### src/rtl/io_port_bank.sv
// Memory-mapped bank of NUM_PORTS output latches and synchronised inputs with
// sticky per-port change flags, write-1-to-clear status and a registered read path.
module io_port_bank #(
  parameter int DATA_W    = 16,
  parameter int NUM_PORTS = 4
) (
  input  logic                          clk,
  input  logic                          rst,
  input  logic [15:0]                   io_access_addr,
  input  logic [DATA_W-1:0]             io_in,
  input  logic                          io_write_en,
  input  logic                          io_read_en,
  output logic [DATA_W-1:0]             io_out,
  input  logic [NUM_PORTS*DATA_W-1:0]   io_read_device,
  output logic [NUM_PORTS*DATA_W-1:0]   io_write_device,
  output logic                          io_irq
);

  logic       sel;
  logic [4:0] port_idx;
  logic       reg_sel;
  logic       port_ok;
  logic       wr_hit;
  logic       rd_hit;
  logic       unused_addr;

  logic [NUM_PORTS-1:0][DATA_W-1:0] out_q, out_d;
  logic [NUM_PORTS-1:0][DATA_W-1:0] s1_q, s2_q, s3_q;
  logic [NUM_PORTS-1:0]             chg_q, chg_d;
  logic [NUM_PORTS-1:0]             ien_q, ien_d;
  logic [DATA_W-1:0]                rd_q, rd_d;

  function automatic logic [DATA_W-1:0] status_word(input logic chg, input logic ien);
    logic [DATA_W-1:0] w;
    w    = '0;
    w[0] = chg;
    w[1] = ien;
    return w;
  endfunction

  assign sel         = io_access_addr[15];
  assign port_idx    = {1'b0, io_access_addr[4:1]};
  assign reg_sel     = io_access_addr[0];
  assign port_ok     = port_idx < 5'(NUM_PORTS);
  assign wr_hit      = io_write_en & sel & port_ok;
  assign rd_hit      = io_read_en & sel & port_ok;
  assign unused_addr = ^io_access_addr[14:5];

  // Reads sample pre-update state; a change detected this cycle beats a W1C clear.
  always_comb begin
    out_d = out_q;
    ien_d = ien_q;
    chg_d = chg_q;
    rd_d  = '0;
    for (int i = 0; i < NUM_PORTS; i++) begin
      if (port_idx == 5'(i)) begin
        if (wr_hit && !reg_sel) out_d[i] = io_in;
        if (wr_hit && reg_sel) begin
          ien_d[i] = io_in[1];
          if (io_in[0]) chg_d[i] = 1'b0;
        end
        if (rd_hit) rd_d = reg_sel ? status_word(chg_q[i], ien_q[i]) : s2_q[i];
      end
      if (s2_q[i] != s3_q[i]) chg_d[i] = 1'b1;
    end
  end

  always_ff @(posedge clk) begin
    if (rst) begin
      out_q <= '0;
      s1_q  <= '0;
      s2_q  <= '0;
      s3_q  <= '0;
      chg_q <= '0;
      ien_q <= '0;
      rd_q  <= '0;
    end else begin
      out_q <= out_d;
      s1_q  <= io_read_device;
      s2_q  <= s1_q;
      s3_q  <= s2_q;
      chg_q <= chg_d;
      ien_q <= ien_d;
      rd_q  <= rd_d;
    end
  end

  assign io_write_device = out_q;
  assign io_out          = rd_q;
  assign io_irq          = |(chg_q & ien_q);

endmodule

### config.mk
export PLATFORM = ihp-sg13g2
export DESIGN_NAME = io_port_bank
export DESIGN_NICKNAME = d
export VERILOG_FILES = /design/src/rtl/io_port_bank.sv
export SDC_FILE = /design/constraint.sdc
export NUM_CORES = 1
export LEC_CHECK = 0
export BUFFER_PORTS_ARGS = -buffer_cell sg13g2_buf_2
export CAP_MARGIN = 10
export CELL_PAD_IN_SITES_DETAIL_PLACEMENT = 1
export CELL_PAD_IN_SITES_GLOBAL_PLACEMENT = 1
export CORE_ASPECT_RATIO = 0.75
export CORE_UTILIZATION = 42
export CTS_CLUSTER_DIAMETER = 80
export DETAILED_ROUTE_END_ITERATION = 8
export GPL_ROUTABILITY_DRIVEN = 0
export GPL_TIMING_DRIVEN = 0
export PLACE_DENSITY_LB_ADDON = 0.1
export SLEW_MARGIN = 20
export SYNTH_ARGS = -nofsm -noshare
export SYNTH_HDL_FRONTEND = slang
export SYNTH_SLANG_ARGS = --single-unit
### constraint.sdc
create_clock -name clk -period 1.25 [get_ports clk]
set_input_delay 0.25 -clock clk [delete_from_list [all_inputs] [get_ports clk]]
set_output_delay 0.25 -clock clk [all_outputs]
set_load 0.01 [all_outputs]
==> impl_metrics.yaml, run 1 <==
outcome:
  status: "finished, violations left"
  violations: "setup timing"
timing:
  drv_slew: 0
  clock.fmax_mhz: 790.3
  timing.final.crit_share: 1.012
  timing.slew.headroom: 0.8767
  min_period_ns: 1.265
  fin_skew_ns: 0.01139
  tightest_slew_ns: 0.3093
  drv_fanout: 0
  setup_viol: 2
  hold_viol: 0
  fin_ws_ns: -0.01542
global_routing:
  busiest_layer: "Metal2"
  gr-total-overflow: 0
  antenna_found_initial: 0
  use_metal2: 0.2071
  grt_max_degree: 9
  grt_use_metal4: 0
  grt_pass1_vias: 8658
  grt_pass1_wl_um: 66140
  grt_use_total: 0.08968
  grt_use_metal3: 0.1565
power_and_ir_drop:
  ir_drop_mv: 10.75
  power_leakage_nw: 1374
  power-per-cell-area_mw_per_mm2: 792.6
  total_power_mw: 21.01
yosys:
  netlist_area_mm2: 0.02037
  synth.avg_cell_area_um2: 21.88
  yosysSeqAreaShare: 0.6735
  syn_inst: 931
  synth_warnings: 1
  ys_types: 31
  synth-seq-cells: 280
worst_setup_path:
  endpoint_kind: "register"
  crit_path_start_kind: "input port"
  crit_path_top_delay_cell: "mux2_1"
  cp_max_fo: 8
  path_class: "input port to register"
  max_stage_delay_ns: 0.21
  crit_chain: "buf_2, buf_2, buf_2, buf_2, buf_4, mux2_1, a22oi_1, a21oi_1"
  cp.arrival_ns: 1.42
  critPathLaunch: "io_access_addr[2]"
  cpMostUsedCell: "buf_2"
  timing.rr.start: "s2_q[36]"
  critPathRequiredTime_ns: 1.40
cts:
  cts_tree: "built"
  worstSkewPairLatency_ns: 0.31
  cts.sink_count: 280
  numCtsBuffers: 44
  clkTransAtPathRegs_ns: 0.02
  cts-root-buf: "buf_8"
  htreeDepth: 3
  clock_path_buffers: 3
  cts-hold-fix-buffers: 0
detailed_routing:
  antenna_left: 0
  drc_errors: 0
  routedWlPerCell_um: 29.81
  vias: 7694
  wl_um: 44620
  first_iter_violations: 297
  firstDrtPassIters: 4
  routed_via_density: 5.140
placed_design:
  place_hpwl_um: 35870
  portBuffers: 165
hold_path:
  worstHoldStart: "io_read_device[26]"
  hold_path.class: "input port to register"
final_layout:
  diodes: 0
  multiInputGateArea_mm2: 0.005944
  syn2layout_area_growth_pct: 30.13
  final_core_utilization: 0.5523
  drive_gt1_frac: 0.1897
  layout_common_cells: "dfrbpq_1, tiehi, nor2b_1, buf_2, buf_1"
  fill_cells: 3005
  register_area_mm2: 0.01372
  final_nets: 1594
floorplanning:
  die_h_um: 225.7
  dieArea_mm2: 0.06530
  core_mm2: 0.04799
  std_cell_rows: 50
  io_pins: 181
  taps: 0
  start_util: 0.4244
  chipWidth_um: 289.3
job:
  drv_cap: 0
==> layer usage <==
layer	routed length, um	vias to the layer above
Metal2	22300	3372
Metal1	-	4211
Metal4	949	0
Metal3	21380	111
Metal5	0	-
==> power breakdown <==
part | internal, mW | switching [mW]
logic | 0.351 | 0.429
registers | 12.4 | 0.0929
clock network | 5.16 | 2.58
total | 17.9 | 3.10
==> what timing repair did <==
action                                  CTS  global route
endpoints found under the setup margin   55            49
gates resized for setup                  13             9
pin swaps                                 5             5
setup buffers                             5             9
==> critical path, delay by kind of cell <==
family	cells	cell delay, ns
AO/OA/AOI/OAI	2	0.33
buffers and inverters	5	0.61
multiplexers	1	0.21
==> cells in the mapped netlist, drive strengths merged <==
cell    count  area (um2)
mux2       15       272.2
nand3b      1       12.70
mux4        2       76.20
xnor2      64       929.0
nor3        4       58.06
nand2      48       384.7
inv         3       16.33
or4         1       14.52
tiehi       1       7.258
buf        69       694.9
nand2b      1       9.072
nand4      19       206.8
nor2        1       10.89
dfrbpq    280       13720
nand3      55       499.0
or2         1       10.89
and3        1       12.70
a22oi      21       227.8
nor4        6       87.09
o21ai      56       508.0
a21oi      88       852.8
nor2b     192        1742
and2        2       18.14
==> worst paths after layout <==
kind,cells after the start,endpoint,slack (ns)
worst max register to register,4,chg_q[2],0.18
worst min register to register,1,s2_q[35],0.26
worst min-delay path,2,s1_q[26],0.1
worst max-delay path,8,io_out[2],-0.02
==> area by class of cell <==
class,instances,area share
tie cells,280,0.07667
flip-flops and latches,280,0.5175
inverters,3,0.0006161
repair buffers,239,0.07845
plain buffers,68,0.02601
clock buffers,49,0.07646
multi-input cells,578,0.2243
==> state kept, by name, indices dropped and copies added, names as in the netlist <==
register	count
io_write_device	64
s1_q	64
s2_q	64
s3_q	64
io_out	16
chg_q	4
ien_q	4
==> per-stage QoR <==
stage | setup TNS [ns] | std cells | setup WS, ns | cell area, um2 | hold slack [ns]
detailed placement | -46.27 | 1435 | -0.5864 | 24330 | 0.2489
CTS | 0 | 1488 | 0.008876 | 26410 | 0.06812
finish | -0.01555 | 1497 | -0.01542 | 26500 | 0.09915
global placement | -11.10 | 1375 | -0.3162 | 23890 | 0.2484
floorplan | 0 | 1210 | 0.04007 | 22390 | 0.2464
global route | -0.003265 | 1497 | -0.003265 | 26500 | 0.06231
==> cells by family (layout without fill, tap and decap cells) <==
family / count (synthesis) / in the layout / share of synthesized area
other: 1 / 280 / 0.0003563
AO/OA/AOI/OAI: 165 / 165 / 0.07800
multiplexers: 17 / 17 / 0.01710
XOR/XNOR: 64 / 64 / 0.04561
AND/OR/NAND/NOR: 332 / 332 / 0.1505
buffers and inverters: 72 / 359 / 0.03492
flip-flops: 280 / 280 / 0.6735
No activity file was read; power rests on OpenSTA's default activity.
==> run 2, diff against run 1 <==
- GPL_TIMING_DRIVEN: 0 -> not set
==> impl_metrics.yaml, run 2 (same netlist as run 1, synthesis figures left out) <==
outcome:
  status: "finished clean"
final_layout:
  stdcell_area_mm2: 0.02648
  final_core_utilization: 0.5518
  diodes: 0
  fill_cells: 2960
  drive_gt1_frac: 0.1947
  syn2layout_area_growth_pct: 30.00
  layout_common_cells: "dfrbpq_1, tiehi, nor2b_1"
  fin_cells: 1479
  final_nets: 1576
cts:
  cts_tree: "built"
  numCtsBuffers: 44
  post-cts-setup-buffer-count: 0
  clock_path_buffers: 3
  htreeDepth: 3
  cts-root-buf: "buf_8"
  clkTransAtPathRegs_ns: 0.03
  cts.sink_count: 280
  worstSkewPairLatency_ns: 0.31
hold_path:
  hold_path.class: "input port to register"
  worstHoldStart: "io_read_device[26]"
timing:
  setup_viol: 0
  rsz0062_at_grt: "no"
  fin_skew_ns: 0.009829
  timing.final.crit_share: 0.8610
  drv_slew: 0
  drv_fanout: 0
  timing.slew.headroom: 0.8615
  tightest_slew_ns: 0.3473
  hold_viol: 0
  clock.fmax_mhz: 929.1
  min_period_ns: 1.076
floorplanning:
  dieArea_mm2: 0.06530
  std_cell_rows: 50
  core_mm2: 0.04799
  start_util: 0.4244
  chipWidth_um: 289.3
  io_pins: 181
  taps: 0
  die_h_um: 225.7
placed_design:
  placed_cell_area_mm2: 0.02444
  place_hpwl_um: 31470
  dp.cells: 1430
  portBuffers: 170
power_and_ir_drop:
  seq_power_share: 0.596
  power_switching_mw: 3.070
  total_power_mw: 20.97
  power-per-cell-area_mw_per_mm2: 791.8
  switching_share: 0.1464
  ir_drop_mv: 8.216
  p_clk_frac: 0.369
  combPwrFrac: 0.035
  power_leakage_nw: 1383
  p_int_mw: 17.90
worst_setup_path:
  crit_path_start_kind: "register"
  critPathLaunch: "s2_q[32]"
  timing.rr.start: "s2_q[32]"
  cp.arrival_ns: 1.26
  endpoint_kind: "register"
  cp_max_fo: 3
  path_class: "register to register"
  critPathRequiredTime_ns: 1.43
global_routing:
  grt_pass1_vias: 8352
  grt_use_total: 0.08046
  grt_pass1_wl_um: 60750
  antenna_found_initial: 0
  gr-total-overflow: 0
  grt_max_degree: 9
detailed_routing:
  antenna_left: 0
  routedWlPerCell_um: 26.76
  firstDrtPassIters: 4
  wl_um: 39580
  vias: 7389
  first_iter_violations: 224
  routed_via_density: 4.996
  drc_errors: 0
job:
  drv_cap: 0
run 2: changes by cell type in the layout (fill, tap and decap cells not counted):
cell and delta:
buf_4 +4, buf_1 -24, buf_2 -6, nor4_2 +1, nand2b_1 +1, nand2b_2 -1
buf_8 +10, buf_16 -2, a21oi_1 +1, and3_2 -1, nor4_1 -1, a21oi_2 -1
and3_1 +1
run 2: stage by stage:
stage	TNS (ns)	hold slack [ns]	worst slack, ns
after floorplan	0	0.2464	0.04007
after global placement	0	0.2496	0.008511
after detailed placement	-0.2579	0.2492	-0.04018
after CTS	0	0.06237	0.09805
after global routing	0	0.05152	0.07400
final	0	0.09536	0.1737
run 2: power groups by stage:
| stage | Clock (mW) | Combinational [mW] | Sequential (mW) |
|---|---|---|---|
| 2_1_floorplan | 0 | 0.475 | 12.5 |
| 3_3_place_gp | 0 | 0.711 | 12.6 |
| 3_5_place_dp | 0 | 0.720 | 12.6 |
| 4_1_cts | 7.88 | 0.725 | 12.5 |
| 5_1_grt | 8.20 | 0.824 | 12.5 |
| 6_report | 7.75 | 0.734 | 12.5 |
run 2: repair_timing:
action | in CTS | in global routing
resized for setup | 0 | 1
endpoints found under the hold margin | 0 | 0
hold buffers | 0 | 0
setup endpoints to repair | 0 | 1
run 2: cell type report:
type	instances	area, um2	area share
clock buffers	49	2027	0.07654
tie cells	280	2032	0.07674
multi-input cells	578	5944	0.2245
flip-flops and latches	280	13720	0.5180
inverters	3	16.33	0.0006167
repair buffers	289	2743	0.1036
run 2: worst max-delay path, cell delays in order (launching register included):
cell and delay [ns]:
dfrbpq_1 0.23, xnor2_1 0.13, nand4_1 0.21, nor4_2 0.21, buf_1 0.12, a21oi_1 0.06
run 2: path summary, 6_finish.rpt:
kind,endpoint,slack [ns],cells after the start
max,chg_q[2],0.17,5
min,s1_q[26],0.1,2
max reg2reg,chg_q[2],0.17,5
min reg2reg,s2_q[49],0.26,1
run 2: layer usage:
metal   wire [um]  vias to the layer above  GRT usage
Metal1          -                     4171          -
Metal2      20810                     3172     0.1905
Metal3      18420                       46     0.1367
Metal4        351                        0          0
Metal5          0                        -          0
==> run 3, diff against run 2 <==
- ABC_AREA: not set -> 1
- ABC_CLOCK_PERIOD_IN_PS: not set -> 1250
- CORE_UTILIZATION: 42 -> 41
==> impl_metrics.yaml, run 3 <==
cts:
  worstSkewPairLatency_ns: 0.30
  cts.sink_count: 280
  post-cts-setup-buffer-count: 0
  clock_path_buffers: 3
  cts_resized: 0
  htreeDepth: 3
  clkTransAtPathRegs_ns: 0.03
  cts-hold-fix-buffers: 0
  cts_tree: "built"
  numCtsBuffers: 44
  cts-root-buf: "buf_8"
detailed_routing:
  drc_errors: 0
  vias: 7537
  wl_um: 39800
  routedWlPerCell_um: 25.07
  firstDrtPassIters: 4
  antenna_left: 0
  first_iter_violations: 257
  routed_via_density: 4.746
timing:
  fin_skew_ns: 0.003786
  min_period_ns: 1.071
  clock.fmax_mhz: 933.5
  timing.final.crit_share: 0.8570
  setup_viol: 0
  fin_ws_ns: 0.1788
  drv_fanout: 0
  tightest_slew_ns: 0.1871
  drv_slew: 0
  hold_viol: 0
  timing.slew.headroom: 0.9254
  rsz0062_at_grt: "no"
power_and_ir_drop:
  ir_drop_mv: 12.16
  power-per-cell-area_mw_per_mm2: 793.7
  power_leakage_nw: 1390
  total_power_mw: 20.95
yosys:
  netlist_area_mm2: 0.02021
  synth.largest_area_cell: "dfrbpq_1"
  yosysMostFrequentCell: "dfrbpq_1"
  synth.avg_cell_area_um2: 19.53
  ys_types: 20
  synth-seq-cells: 280
  synth.top_cell.area_share: 0.6786
  synth_warnings: 1
  syn_inst: 1035
  yosys_most_used_dff: "dfrbpq_1"
  synth_commonest_cells: "dfrbpq_1, nor2b_1, inv_1"
  synth_area_leaders: "dfrbpq_1, nor2b_1, a21oi_1, nor2_1, xnor2_1"
  yosysSeqAreaShare: 0.6786
final_layout:
  fill_cells: 3095
  drive_gt1_frac: 0.1650
  syn2layout_area_growth_pct: 30.62
  layout_common_cells: "dfrbpq_1, tiehi, buf_2"
  final_nets: 1685
  stdcell_area_mm2: 0.02640
  final_core_utilization: 0.5460
  fin_cells: 1588
  diodes: 0
worst_setup_path:
  crit_path_top_delay_cell: "buf_1"
  crit_chain: "buf_2, nor2_2, buf_1, nand3_1, inv_2, nand2_2, buf_2, o21ai_1, a21oi_1"
  path_class: "input port to register"
  max_stage_delay_ns: 0.16
  crit_path_start_kind: "input port"
  cp_max_fo: 8
  endpoint_kind: "register"
  critPathRequiredTime_ns: 1.43
  cp.arrival_ns: 1.25
  cpMostUsedCell: "buf_2"
floorplanning:
  start_util: 0.4180
  taps: 0
  die_h_um: 227.3
  std_cell_rows: 50
  chipWidth_um: 291.4
  core_mm2: 0.04835
  dieArea_mm2: 0.06623
  io_pins: 181
outcome:
  status: "finished clean"
placed_design:
  portBuffers: 170
  dpl_worst_slack_ns: -0.1112
  place_hpwl_um: 31980
  dp.cells: 1539
  placed_cell_area_mm2: 0.02438
job:
  drv_cap: 0
global_routing:
  grt_max_degree: 9
  gr-total-overflow: 0
  antenna_found_initial: 0
  grt_pass1_vias: 8363
  grt_use_total: 0.07961
  grt_pass1_wl_um: 60330
hold_path:
  hold_path.class: "input port to register"
run 3: cell count changes in the layout (fill, tap and decap cells not counted), sizes merged, moves of 6 or more:
cell / previous run / this run
a22oi: 21 / 29
buf: 338 / 325
inv: 3 / 107
mux2: 15 / 0
nand2: 48 / 66
nand3: 55 / 7
nand4: 19 / 7
nor2: 1 / 97
nor2b: 192 / 179
nor4: 6 / 0
o21ai: 56 / 67
xnor2: 64 / 47
run 3: path summary, 6_finish.rpt:
check / startpoint / endpoint / slack [ns] / cells after the start
worst max-delay path: io_access_addr[3] / io_write_device[18] / 0.18 / 9
worst min-delay path: io_read_device[28] / s1_q[28] / 0.10 / 2
worst max register to register: s2_q[31] / chg_q[1] / 0.33 / 6
worst min register to register: s1_q[25] / s2_q[25] / 0.26 / 1
run 3: worst max-delay path, delay by kind of cell:
kind / cells / cell delay (ns)
buf+inv: 4 / 0.47
simple gates: 3 / 0.37
compound gates: 2 / 0.15
run 3: through the flow:
stage	TNS, ns	hold slack [ns]
5_1_grt	0	0.05017
6_report	0	0.1000
2_1_floorplan	0	0.2464
3_3_place_gp	-1.846	0.2509
3_5_place_dp	-3.223	0.2500
4_1_cts	0	0.06754
run 3: cell families after synthesis:
logic type	synth area share
DFF	0.6786
xor gates and xnor gates	0.03375
buffers and inverters	0.05108
other	0.0003591
and+or+nand+nor	0.1502
AOI/OAI and AO/OA	0.08603
run 3: power by group:
part | switching [mW] | total (mW) | internal [mW]
clock | 2.57 | 7.73 | 5.16
combinational | 0.405 | 0.723 | 0.318
sequential | 0.0985 | 12.5 | 12.4
total | 3.08 | 21.0 | 17.9
run 3: final cells by class:
class	count	area [um2]	area share
clock buffer	49	2027	0.07676
inverter	107	586.1	0.02220
multi-input combinational	596	5458	0.2067
sequential	280	13720	0.5195
tie	280	2032	0.07697
timing repair buffer	276	2584	0.09786
run 3: per-layer routing:
layer,track usage,vias up,routed length (um)
Metal4,0,0,169
Metal2,0.1806,3185,20480
Metal1,-,4324,-
Metal5,0,-,0
Metal3,0.1412,28,19150
